[config.mk]
export PLATFORM = ihp-sg13g2
export DESIGN_NAME = seq_pattern_counter
export DESIGN_NICKNAME = d
export VERILOG_FILES = /design/src/rtl/seq_pattern_counter.sv
export SDC_FILE = /design/constraint.sdc
export NUM_CORES = 1
export LEC_CHECK = 0
export BUFFER_PORTS_ARGS = -buffer_cell sg13g2_buf_2
export CAP_MARGIN = 20
export CORE_AREA = 30 30 93 96
export CTS_CLUSTER_SIZE = 4
export DETAILED_ROUTE_END_ITERATION = 10
export DIE_AREA = 0 0 123 126
export MAX_ROUTING_LAYER = Metal4
export PLACE_DENSITY = 0.74
export RECOVER_POWER = 25
export SLEW_MARGIN = 15
export SYNTH_ARGS = -nofsm -noshare
export SYNTH_HDL_FRONTEND = slang
export SYNTH_SLANG_ARGS = --single-unit
[constraint.sdc]
create_clock -name clk -period 2.5 [get_ports clk]
set_clock_uncertainty 0.15 [all_clocks]
set_input_delay 0.5 -clock clk [delete_from_list [all_inputs] [get_ports clk]]
set_output_delay 0.5 -clock clk [all_outputs]
set_load 0.05 [all_outputs]
[src/rtl/seq_pattern_counter.sv]
// seq_pattern_counter
//   Watches a qualified serial bit stream for a programmable PAT_W-bit
//   pattern (MSB = oldest bit) and counts matches. Overlapping or
//   non-overlapping matching is selected at run time by overlap_en.
//
// Parameters
//   PAT_W    pattern length, 2..16
//   PAT_INIT pattern loaded at reset
//   CNT_W    match counter width
//
// Ports
//   clk          rising-edge clock
//   rst          synchronous active-high reset
//   x, x_valid   serial data bit and its qualifier
//   overlap_en   1 = overlapping matches, 0 = history restarts after a match
//   cfg_load     load cfg_pattern and flush history (bit in this cycle dropped)
//   cfg_pattern  new pattern
//   cnt_clr      clear match counter (a same-cycle match then counts as 1)
//   y            registered one-cycle detect pulse
//   users_count  number of matches
//   cnt_full     counter limit indication
//
// Build option
//   SEQ_CNT_SATURATE_EN defined : counter saturates, cnt_full is a level
//                                 while users_count is at its maximum.
//   undefined (default)         : counter wraps, cnt_full pulses with y on
//                                 the wrap edge.
module seq_pattern_counter #(
  parameter int              PAT_W    = 4,
  parameter logic [PAT_W-1:0] PAT_INIT = 4'b1011,
  parameter int              CNT_W    = 10
) (
  input  logic             clk,
  input  logic             rst,
  input  logic             x,
  input  logic             x_valid,
  input  logic             overlap_en,
  input  logic             cfg_load,
  input  logic [PAT_W-1:0] cfg_pattern,
  input  logic             cnt_clr,
  output logic             y,
  output logic [CNT_W-1:0] users_count,
  output logic             cnt_full
);

  localparam int              FW       = $clog2(PAT_W);
  localparam logic [FW-1:0]   FILL_MAX = FW'(PAT_W - 1);
  localparam logic [CNT_W-1:0] CNT_MAX = {CNT_W{1'b1}};

  logic [PAT_W-1:0] pattern;
  logic [PAT_W-2:0] shreg;
  logic [FW-1:0]    fill;

  logic [PAT_W-1:0] hist;
  logic             match;
  logic [CNT_W-1:0] cnt_base;
  logic [CNT_W-1:0] cnt_nxt;
  logic             full_nxt;

  // Candidate window: stored history plus the bit on the wire. Slicing the
  // low PAT_W-1 bits of it is the shift, which also covers PAT_W == 2.
  assign hist  = {shreg, x};
  assign match = x_valid && !cfg_load && (fill == FILL_MAX) && (hist == pattern);

  // Clear is applied before the increment so clear+match yields 1.
  assign cnt_base = cnt_clr ? '0 : users_count;

`ifdef SEQ_CNT_SATURATE_EN
  always_comb begin
    cnt_nxt  = cnt_base;
    if (match && (cnt_base != CNT_MAX)) cnt_nxt = cnt_base + CNT_W'(1);
    full_nxt = (cnt_nxt == CNT_MAX);
  end
`else
  always_comb begin
    cnt_nxt  = cnt_base;
    if (match) cnt_nxt = cnt_base + CNT_W'(1);
    full_nxt = match && (cnt_base == CNT_MAX);
  end
`endif

  always_ff @(posedge clk) begin
    if (rst) begin
      pattern     <= PAT_INIT;
      shreg       <= '0;
      fill        <= '0;
      y           <= 1'b0;
      users_count <= '0;
      cnt_full    <= 1'b0;
    end else begin
      y           <= match;
      users_count <= cnt_nxt;
      cnt_full    <= full_nxt;
      if (cfg_load) begin
        pattern <= cfg_pattern;
        shreg   <= '0;
        fill    <= '0;
      end else if (x_valid) begin
        if (match && !overlap_en) begin
          // Non-overlap: the completed match consumes the whole history.
          shreg <= '0;
          fill  <= '0;
        end else begin
          shreg <= hist[PAT_W-2:0];
          if (fill != FILL_MAX) fill <= fill + FW'(1);
        end
      end
    end
  end

endmodule

* Word level (Yosys, flattened, before mapping)
Cells that the tools add are included.
Storage, ports and cells: register bits after elaboration 21, input port bits 11, output and inout bits 12, logic and storage cells 27
Operators by class: add/sub/neg operators 2, equal/unequal tests 4, muxes and demuxes 5, reductions and logical operators 10
Operators with widths (number):
- $mux 10 | 2
- $add 10x1->10 const B | 1
- $eq 10x10->1 const B | 1
- $logic_and 1x1->1 | 5
- $eq 4x4->1 | 1
- $mux 2 | 2
- $mux 3 | 1
- $add 2x1->2 const B | 1
- $eq 2x2->1 const B | 1
- $logic_not 1->1 | 2
- $ne 2x2->1 const B | 1
- $reduce_and 2->1 | 1
- $reduce_bool 2->1 | 1
- $reduce_or 2->1 | 1

* Depth between registers and ports, before layout
Gate-level depths: netlist (run 1).
depth after elaboration 7, depth in mapped cells 7, depth with buffers taken out 5

* Worst setup path after synthesis (run 1)
No wires, ideal clock.
path type in2reg, start point input x_valid, end point register users_count[7], setup time 0.126 ns, arrival 1.271 ns, data required time 2.224 ns, slack 0.953 ns, stages 7, path buffers 2, cell sequence buf_8 > nand2_2 > nor4_2 > nand3_1 > buf_4 > or3_1 > a21oi_1
On the way: longest elaborated chain between the ends 4
Ends and longest elaborated chain:
- start: declaration | line 36 | input logic x_valid,
- $logic_and 1x1->1 (3 in series) | line 63 | assign match = x_valid && !cfg_load && (fill == FILL_MAX) && (hist == pattern);
- $mux 10 | line 77 | if (match) cnt_nxt = cnt_base + CNT_W'(1);
- end signal: assignment | line 92 | users_count <= cnt_nxt;
- end: declaration | line 42 | output logic [CNT_W-1:0] users_count,
No other way between the ends. A chain may end at the register's enable or synchronous reset.

* Worst setup path in the final report (run 1)
Same ends and word-level chain as after synthesis.

==> parameters.txt, run 1 <==
Parameter                              Value

Setup path
  Endpoint of the worst register-to-register path ... users_count[7]
  Worst Reg-to-Reg Cells ... 5
  Worst setup path category ... input port to flip-flop
  Startpoint type of the worst setup path ... input port
  Critical R2R Launch ... shreg[0]
  Required arrival time at the worst endpoint ... 2.43 ns
  Top fanout value on the critical path ... 7
  Endpoint kind of the worst setup timing path ... flip-flop
  Data arrival time of the worst path ... around 1.8 ns
  Flop-to-flop setup slack ... 0.78 ns

Synthesis
  Most used DFF post-synth ... dfrbpq_1
  Flop and latch count out of synthesis ... 21
  Yosys top cell by area ... dfrbpq_1
  Yosys warning count ... 1
  Number of instances in the synthesized netlist ... 107
  Leading post-synthesis cells by cell area ... dfrbpq_1, xor2_1, nand3_1
  Post-Synthesis Cell Area ... just under 0.002 mm²
  Mean post-synth cell area ... ~18 µm²
  Number of distinct standard cells referenced by the synthesized netlist ... 25
  Portion of synthesized cell area occupied by the leading cell type ... between 50% and 60%
  Share of synthesized area occupied by flip-flops and latches ... 52.89%

Min path
  Number of cells on the worst hold path ... 2
  Class of the tightest hold or removal check ... flip-flop to flip-flop
  Startpoint of the most critical hold path ... fill[1]
  Worst min-delay path endpoint ... fill[1]

Global routing
  GR Util All Layers ... 4.454%
  Pin count of the biggest net entering global routing ... 9
  Wire length of the first global-routing pass ... about 5.4 mm
  GR Overflow Total ... 0
  Number of antenna violations at the first check in global routing ... 0
  Vias in the first global route ... ~850

Timing
  Unrepaired setup endpoints after global routing ... no
  Accumulated negative setup slack ... 0 ns
  Slew margin rel. ... approximately four fifths
  Final Cycle Share ... roughly 73%
  Final Setup Violations ... 0
  Final-layout worst hold slack ... ~0.16 ns
  Min cycle time layout ... roughly 1.8 ns
  Final-report hold violation count ... 0
  Number of max-fanout violations in the final report ... 0
  Pin slew with the least headroom to its limit ... approximately 0.52 ns
  Final Slew Violations ... 0
  Highest achievable clock rate ... 548.5 MHz

Layout
  Post-layout nets ... 166
  Final design utilization ... between 50% and 60%
  Final std cells w/o fill ... around 160
  Layout overhead on the synthesized area ... 18.00%
  Antenna Cells ... 0
  Post-Layout Inst Area ... 0.002295 mm²
  Proportion of layout cells with a drive suffix above 1 ... between 15 and 20%

Place
  Placed instance area ... 0.002252 mm²
  Routability Congestion ... about 0.64
  Post-detailed-placement half-perimeter wirelength ... 2.749 mm
  Cell Count Post-Placement ... around 150
  Port Buffer Count ... 22

Status
  Outcome ... finished clean

CTS
  CTS root buf ... buf_2
  Clock buffers created by TritonCTS ... 5
  Number of gates resized after cts ... 0
  CTS tree ... done
  Largest buffer count on any clock path ... 2
  Count of hold buffers inserted by post-cts repair ... 0
  Clk slew on worst S/H paths ... ~0.06 ns
  Clk sink count ... 21
  Htree depth ... 2
  Worst-Skew Late Latency ... approximately 0.2 ns
  Post-CTS Setup Bufs ... 0

Drt
  Antenna Nets Post-Route ... 0
  Routed wire per std cell ... 21.81 µm
  Vias per inst ... ~5.3
  Initial drt markers ... roughly 40
  Detailed-route DRC error count ... 0
  Pre-Repair DR Iteration Count ... 3
  Total number of vias ... a little over 800
  Total wire length ... between 3 and 4 mm

Power and ir drop
  Cell internal power dissipation ... between 0.5 and 0.6 mW
  Clock network power share ... 19.5%
  Worst-case vdd ir drop ... 2351 µV
  Share of power burned in combinational logic ... between 4 and 5%
  Switching fraction of total power ... about 15%
  Static Leak ... 110.5 nW
  Sequential fraction of design power ... between 70 and 80%
  Power spent charging and discharging nets ... around 0.092 mW
  Pwr per Cell Area ... between 200 and 300 mW/mm²

Floorplanning
  Horizontal extent of the die ... 123 µm
  # IOs ... 23
  Vertical extent of the die ... roughly 130 µm
  Initial Util ... 48.51%
  Std cell rows ... 17
  Number of tap cells added at floorplan ... 0
  DIE AREA ... roughly 0.015 mm²
  Total core area ... 0.004010 mm²

Job
  Max Cap Viol ... 0
-- metrics by stage --
step | setup WS (ns) | power (mW)
global route | 0.5262 | 0.6192
CTS | 0.9292 | 0.6042
floorplan | 0.9526 | 0.4839
finish | 0.6767 | 0.6004
detailed placement | 0.7167 | 0.4920
global placement | 0.7679 | 0.4906
-- cell usage after synthesis (all sizes together) (3+ instances only) --
library cell,number
nand2b,3
nor4,4
nor2,10
nor3,3
nand3,8
nand3b,4
inv,3
nand4,4
buf,5
nand2,6
mux2,3
o21ai,7
a21oi,5
xnor2,3
or2,4
or3,4
dfrbpq,21
xor2,8
-- cells by family (layout without fill, tap and decap cells) --
group | Yosys count | count (layout) | share of synthesized area, %
compound gates | 12 | 12 | 5.597
xor+xnor | 11 | 11 | 8.209
buf+inv | 8 | 37 | 4.291
flops | 21 | 21 | 52.89
mux | 3 | 3 | 2.799
other cells | 1 | 21 | 0.3731
simple gates | 51 | 51 | 25.84
-- routing by layer --
| metal | global-route usage [%] | routed length (µm) | vias to the layer above | part of all wire [%] |
|---|---|---|---|---|
| Metal1 | - | - | 460 | - |
| Metal2 | 8.396 | 1901 | 351 | 56 |
| Metal3 | 4.840 | 1446 | 14 | 42 |
| Metal4 | 0 | 55 | 0 | 1.6 |
| Metal5 | - | 0 | - | 0 |
-- sequential cells by signal (all words and copies together), names as in the netlist --
signal       cells
y                1
pattern          4
fill             2
cnt_full         1
users_count     10
shreg            3
-- worst max-delay path by stage --
stage | start | to | slack, ns | cells after the start
global route | x_valid | users_count[6] | 0.53 | 6
finish | x_valid | users_count[7] | 0.68 | 6
detailed placement | x_valid | users_count[7] | 0.72 | 6
CTS | x_valid | users_count[7] | 0.93 | 6
floorplan | x_valid | users_count[7] | 0.95 | 7
global placement | x_valid | users_count[7] | 0.77 | 6
-- placed cells by master, fill, tap and decap left out, drive strengths merged, types with 4 or more instances in the layout --
cell / count
or3: 4
dfrbpq: 21
buf: 31
nor2: 10
nand4: 4
a21oi: 5
xor2: 8
nand3: 8
o21ai: 7
inv: 6
nor4: 4
tiehi: 21
or2: 4
nand3b: 4
nand2: 6
-- power groups by stage --
stage / Sequential [mW] / Combinational [mW] / Clock (mW)
6_report: 0.455 / 0.0289 / 0.117
5_1_grt: 0.454 / 0.0325 / 0.133
4_1_cts: 0.454 / 0.0289 / 0.121
3_5_place_dp: 0.463 / 0.0289 / 0
3_3_place_gp: 0.463 / 0.0279 / 0
2_1_floorplan: 0.462 / 0.0219 / 0
-- final cells by class --
| cell class | instances | area, µm² |
|---|---|---|
| clock buffer | 5 | 45.36 |
| timing repair buffer | 26 | 221.4 |
| tie | 21 | 152.4 |
| fill | 238 | 1715 |
| multi-input combinational | 77 | 814.7 |
| sequential | 21 | 1029 |
| inverter | 3 | 16.33 |
| clock inverter | 3 | 16.33 |
-- critical path, cell delays in order --
cell and delay, ns:
buf_2 0.07, nand2_2 0.06, nor4_1 0.44, nand3_1 0.39, or3_1 0.21, a21oi_1 0.08
No activity file was read; power rests on OpenSTA's default activity.
==> inputs of run 2 (changes only) <==
- CORE_AREA: 30 30 93 96 -> default
- CORE_MARGIN: default -> 30
- CORE_UTILIZATION: default -> 49
- DIE_AREA: 0 0 123 126 -> default
- PLACE_DENSITY: 0.74 -> 0.76
- clock period: 2.5 -> 1.5 ns (I/O delays scaled with it)
==> run 2 against run 1 <==
Combinational power is 72% higher. Core utilization is 4.4 points higher. Clock-buffer cell count unchanged. Wire length rose by 2.2%. Register-to-register slack worse by 0.58 ns. Sequential power grew 67%. Design area increased by 1.3%. Total power grew 67%. Worst setup slack got worse by 0.47 ns. Non-clock buffer count grew 3. Critical path depth down 1. Via count up 0.48%.
==> parameters.txt, run 2 (synthesized netlist as in run 1, its figures left out) <==
Parameter                              Value

Power and ir drop
  Switching fraction of total power ... 15.45% (+0.17 points)
  Worst-case vdd ir drop ... 2236 µV (-4.9%)
  Sequential fraction of design power ... 75.6% (about the same)
  Static Leak ... 96.16 nW (-13%)
  Total Power ... 1.003 mW (+67%)
  Pwr per Cell Area ... 431.2 mW/mm² (+65%)
  Cell internal power dissipation ... 0.8479 mW (+67%)
  Power spent charging and discharging nets ... 0.1550 mW (+69%)
  Clock network power share ... 19.5% (about the same)
  Share of power burned in combinational logic ... 5.0% (+0.2 points)

Setup path
  Cell chain of the critical path ... nand3_1 > nor4_1 > nand4_1 > xnor2_1 > nor2_1
  Critical path destination ... users_count[9]
  Endpoint of the worst register-to-register path ... users_count[9]
  Endpoint kind of the worst setup timing path ... flip-flop
  Slowest cell on crit path ... dfrbpq_1
  Worst setup path category ... flip-flop to flip-flop
  Top fanout value on the critical path ... 5 (-2)
  Data arrival time of the worst path ... 1.23 ns (-0.52 ns)
  Startpoint type of the worst setup path ... flip-flop
  Worst Reg-to-Reg Cells ... 5 (unchanged)
  Number of cells on the critical path ... 5 (-1)
  Start point of the critical path ... users_count[3]
  Critical R2R Launch ... users_count[3]
  Flop-to-flop setup slack ... 0.20 ns (-0.58 ns)
  CP max stage delay ... 0.24 ns (-0.20 ns)
  Crit-path leading delay family ... simple AND/OR/NAND/NOR gates
  Required arrival time at the worst endpoint ... 1.43 ns (-1.00 ns)
  Buffering stage count on the worst path with inverters included ... 0 (-1)

Global routing
  Wire length of the first global-routing pass ... 5.572 mm (+3.9%)
  Vias in the first global route ... 871 (+2.8%)
  Number of antenna violations at the first check in global routing ... 0 (unchanged)
  GR Overflow Total ... 0 (unchanged)
  GR Util All Layers ... 4.633% (+0.18 points)
  Pin count of the biggest net entering global routing ... 9 (unchanged)

CTS
  Clk slew on worst S/H paths ... 0.07 ns (about the same)
  Number of gates resized after cts ... 0 (unchanged)
  Worst-Skew Late Latency ... 0.20 ns (about the same)
  Largest buffer count on any clock path ... 2 (unchanged)
  Post-CTS Setup Bufs ... 0 (unchanged)
  CTS tree ... done
  Clk sink count ... 21 (unchanged)
  Clock buffers created by TritonCTS ... 5 (unchanged)
  Htree depth ... 2 (unchanged)
  Count of hold buffers inserted by post-cts repair ... 0 (unchanged)
  CTS root buf ... buf_2

Layout
  Antenna Cells ... 0 (unchanged)
  Commonest cells after routing, fill and taps aside ... buf_2, dfrbpq_1, tiehi
  Proportion of layout cells with a drive suffix above 1 ... 15.72% (-0.30 points)
  Final std cells w/o fill ... 159 (+1.9%)
  Layout overhead on the synthesized area ... 19.59%
  Register with the highest flop count ... users_count
  Post-layout nets ... 169 (+1.8%)
  Regs by FF count ... users_count x10, pattern x4, shreg x3
  Flip-flop count of the largest register, all copies and words added ... 10 (unchanged)
  Most common cell after layout, fill and taps aside ... buf_2
  Post-Layout Inst Area ... 0.002326 mm² (+1.3%)
  Final design utilization ... 61.63% (+4.4 points)

Timing
  Number of max-fanout violations in the final report ... 0 (unchanged)
  Least setup slack across all paths after layout ... 0.2037 ns (-0.4730 ns)
  Pin slew with the least headroom to its limit ... 0.2851 ns (-0.2354 ns)
  Final Slew Violations ... 0 (unchanged)
  Min cycle time layout ... approximately 1.3 ns
  Final-report hold violation count ... 0 (unchanged)
  Accumulated negative setup slack ... 0 ns (unchanged)
  Final-layout worst hold slack ... 0.1044 ns (-0.05239 ns)
  Unrepaired setup endpoints after global routing ... no
  Slew margin rel. ... 88.63% (+9.4 points)
  Final Cycle Share ... slightly below 90%
  Final Setup Violations ... 0 (unchanged)
  Highest achievable clock rate ... roughly 770 MHz

Place
  Post-detailed-placement half-perimeter wirelength ... 2.884 mm (+4.9%)
  Routability Congestion ... 0.6412 (+0.93%)
  Cell Count Post-Placement ... 151 (+2.0%)
  Worst slack at placement ... 0.1407 ns (-0.5760 ns)
  Port Buffer Count ... 22 (unchanged)
  Placed instance area ... 0.002273 mm² (+0.97%)

Floorplanning
  Total core area ... 0.003774 mm² (-5.9%)
  Std cell rows ... 16 (-1)
  # IOs ... 23 (unchanged)
  Initial Util ... 51.54% (+3.0 points)
  Horizontal extent of the die ... 123.0 µm (about the same)
  Vertical extent of the die ... 123.0 µm (-2.4%)
  Number of tap cells added at floorplan ... 0 (unchanged)
  DIE AREA ... 0.01513 mm² (-2.4%)

Drt
  Routed wire per std cell ... 21.87 µm (+0.25%)
  Pre-Repair DR Iteration Count ... 4 (+1)
  Vias per inst ... 5.214 (-1.4%)
  Antenna Nets Post-Route ... 0 (unchanged)
  Total number of vias ... 829 (+0.48%)
  Initial drt markers ... 29 (-29%)
  Total wire length ... 3.477 mm (+2.2%)
  Detailed-route DRC error count ... 0 (unchanged)

Min path
  Class of the tightest hold or removal check ... input port to flip-flop

Job
  Max Cap Viol ... 0 (unchanged)

Status
  Outcome ... finished clean
-- run 2: how the worst min path moves through the flow --
stage	from	to	slack, ns	depth (start not counted)
global placement	fill[1]	fill[1]	0.14	2
floorplan	fill[1]	fill[1]	0.12	2
CTS	rst	pattern[2]	0.10	2
finish	rst	pattern[2]	0.10	2
global route	rst	pattern[2]	0.08	2
detailed placement	fill[1]	fill[1]	0.15	2
-- run 2: area by class of cell --
cell class                      count  area (µm²)
Multi-Input combinational cell     77       825.6
Fill cell                         216        1448
Clock buffer                        5       45.36
Inverter                            3       16.33
Sequential cell                    21        1029
Clock inverter                      3       16.33
Timing Repair Buffer               29       241.3
Tie cell                           21       152.4
-- run 2: per-layer routing --
layer | wire, µm | vias to the layer above | share of wire, % | GRT usage [%]
Metal2 | 1915 | 347 | 55 | 8.687
Metal1 | - | 466 | - | -
Metal5 | 0 | - | 0 | -
Metal4 | 65 | 0 | 1.9 | 0
Metal3 | 1496 | 16 | 43 | 5.082
-- run 2: power by group through the flow --
stage	sequential (mW)	combinational (mW)	clock [mW]
after CTS	0.758	0.0491	0.198
after detailed placement	0.772	0.0490	0
final	0.758	0.0497	0.195
after global placement	0.772	0.0466	0
after floorplan	0.770	0.0364	0
after global routing	0.756	0.0549	0.224
==> inputs of run 3 (changes only) <==
- GPL_TIMING_DRIVEN: default -> 0
==> run 3 against run 2 <==
Wire length is 0.32% lower. Via count is 2.9% lower. Largest cell class unchanged. Sequential share of layout area is 0.24 points lower. First-iteration DRC count is 66% lower. Register-to-register slack worse by 0.03 ns. Critical endpoint is now users_count[7].
==> parameters.txt, run 3 (synthesized netlist as in run 1, its figures left out) <==
Parameter                              Value

Setup path
  Startpoint type of the worst setup path ... input port
  Flop-to-flop setup slack ... 0.17 ns (-0.03 ns)
  Data arrival time of the worst path ... 1.33 ns (+0.10 ns)
  Worst setup path category ... input port to flip-flop
  Start point of the critical path ... x_valid
  Top fanout value on the critical path ... 8 (+3)
  Critical R2R Launch ... users_count[3]
  Endpoint kind of the worst setup timing path ... flip-flop
  Critical path destination ... users_count[7]
  Worst Reg-to-Reg Cells ... 5 (unchanged)
  Endpoint of the worst register-to-register path ... users_count[9]
  Required arrival time at the worst endpoint ... 1.43 ns (about the same)

Global routing
  GR Overflow Total ... 0 (unchanged)
  Wire length of the first global-routing pass ... 5.436 mm (-2.4%)
  Pin count of the biggest net entering global routing ... 9 (unchanged)
  Vias in the first global route ... 865 (-0.69%)
  Number of antenna violations at the first check in global routing ... 0 (unchanged)
  GR Util All Layers ... 4.543% (-0.090 points)

Floorplanning
  # IOs ... 23 (unchanged)
  Vertical extent of the die ... 123.0 µm (unchanged)
  Horizontal extent of the die ... 123.0 µm (unchanged)
  Initial Util ... 51.54% (unchanged)
  DIE AREA ... 0.01513 mm² (unchanged)
  Total core area ... 0.003774 mm² (unchanged)
  Std cell rows ... 16 (unchanged)
  Number of tap cells added at floorplan ... 0 (unchanged)

CTS
  Clock buffers created by TritonCTS ... 5 (unchanged)
  CTS root buf ... buf_2
  Clk sink count ... 21 (unchanged)
  CTS tree ... done
  Largest buffer count on any clock path ... 2 (unchanged)
  Post-CTS Setup Bufs ... 0 (unchanged)
  Htree depth ... 2 (unchanged)
  Worst-Skew Late Latency ... 0.20 ns (about the same)
  Count of hold buffers inserted by post-cts repair ... 0 (unchanged)
  Number of gates resized after cts ... 0 (unchanged)
  Clk slew on worst S/H paths ... 0.06 ns (about the same)

Power and ir drop
  Pwr per Cell Area ... 428.2 mW/mm² (-0.69%)
  Worst-case vdd ir drop ... 2850 µV (+27%)
  Static Leak ... 97.46 nW (+1.3%)

Drt
  Routed wire per std cell ... 21.94 µm (+0.31%)
  Initial drt markers ... 10 (-66%)
  Detailed-route DRC error count ... 0 (unchanged)
  Total number of vias ... 805 (-2.9%)
  Antenna Nets Post-Route ... 0 (unchanged)
  Total wire length ... 3.466 mm (-0.32%)
  Vias per inst ... 5.095 (-2.3%)
  Pre-Repair DR Iteration Count ... 3 (-1)

Timing
  Final Setup Violations ... 0 (unchanged)
  Unrepaired setup endpoints after global routing ... no
  Number of max-fanout violations in the final report ... 0 (unchanged)
  Final-report hold violation count ... 0 (unchanged)
  Slew margin rel. ... 87.95% (-0.68 points)
  Min cycle time layout ... 1.405 ns (+0.1088 ns)
  Final-layout worst hold slack ... 0.1130 ns (+0.008587 ns)
  Pin slew with the least headroom to its limit ... 0.3022 ns (+0.01714 ns)
  Final Cycle Share ... 93.67% (+7.3 points)
  Highest achievable clock rate ... 711.7 MHz (-7.7%)
  Accumulated negative setup slack ... 0 ns (unchanged)
  Final Slew Violations ... 0 (unchanged)

Place
  Routability Congestion ... 0.6430 (+0.28%)
  Placed instance area ... 0.002292 mm² (+0.80%)
  Port Buffer Count ... 19 (-14%)
  Post-detailed-placement half-perimeter wirelength ... 2.766 mm (-4.1%)

Layout
  Commonest cells after routing, fill and taps aside ... dfrbpq_1, tiehi, buf_2
  Register with the highest flop count ... users_count
  Proportion of layout cells with a drive suffix above 1 ... 15.82% (+0.10 points)
  Regs by FF count ... users_count x10, pattern x4, shreg x3
  Post-layout nets ... 168 (-0.59%)
  Flip-flop count of the largest register, all copies and words added ... 10 (unchanged)
  Layout overhead on the synthesized area ... 20.24%
  Final design utilization ... 61.97% (+0.34 points)
  Antenna Cells ... 0 (unchanged)
  Post-Layout Inst Area ... 0.002339 mm² (+0.55%)

Status
  Outcome ... finished clean

Job
  Max Cap Viol ... 0 (unchanged)

Min path
  Class of the tightest hold or removal check ... input port to flip-flop
-- run 3: cell types whose count changed in the layout (fill, tap and decap cells not counted) --
cell / before / now
buf_8: 0 / 1
buf_4: 0 / 1
buf_1: 12 / 11
buf_2: 22 / 20
-- run 3: where the power goes --
| part | switching (mW) | internal (mW) |
|---|---|---|
| sequential | 0.00454 | 0.753 |
| clock | 0.119 | 0.0726 |
| combinational | 0.0279 | 0.0236 |
| total | 0.152 | 0.850 |
-- run 3: metrics by stage --
| step | instances | setup slack [ns] | total power [mW] |
|---|---|---|---|
| 5_1_grt | 158 | 0.01832 | 1.033 |
| 3_3_place_gp | 146 | 0.04538 | 0.8184 |
| 3_5_place_dp | 150 | -0.1132 | 0.8233 |
| 4_1_cts | 158 | 0.1088 | 1.008 |
| 6_report | 158 | 0.09489 | 1.001 |
| 2_1_floorplan | 127 | 0.1526 | 0.8065 |
-- run 3: layout make-up --
cell class                 count  area, µm²
buffer                         5      59.88
sequential                    21       1029
multi-input combinational     77      825.6
tie                           21      152.4
inverter                       3      16.33
fill                         208       1435
clock buffer                   5      45.36
timing repair buffer          23      194.1
clock inverter                 3      16.33
-- run 3: worst min-delay path by stage --
stage | endpoint | cells after the start | from
finish | fill[1] | 2 | cfg_load
global route | fill[1] | 2 | cfg_load
CTS | fill[1] | 2 | cfg_load
detailed placement | fill[1] | 2 | fill[1]
global placement | fill[1] | 2 | fill[1]
floorplan | fill[1] | 2 | fill[1]
-- run 3: layer usage --
| metal | wire length [µm] | vias up | global-route usage (%) |
|---|---|---|---|
| Metal4 | 29 | 0 | 0 |
| Metal1 | - | 467 | - |
| Metal3 | 1469 | 7 | 5.128 |
| Metal2 | 1967 | 331 | 8.331 |
| Metal5 | 0 | - | - |
-- run 3: critical path, stage by stage --
cell	delay (ns)
buf_8	0.05
buf_1	0.15
nand2_2	0.09
nor4_2	0.27
nand3_1	0.14
buf_4	0.12
or3_1	0.15
a21oi_1	0.07
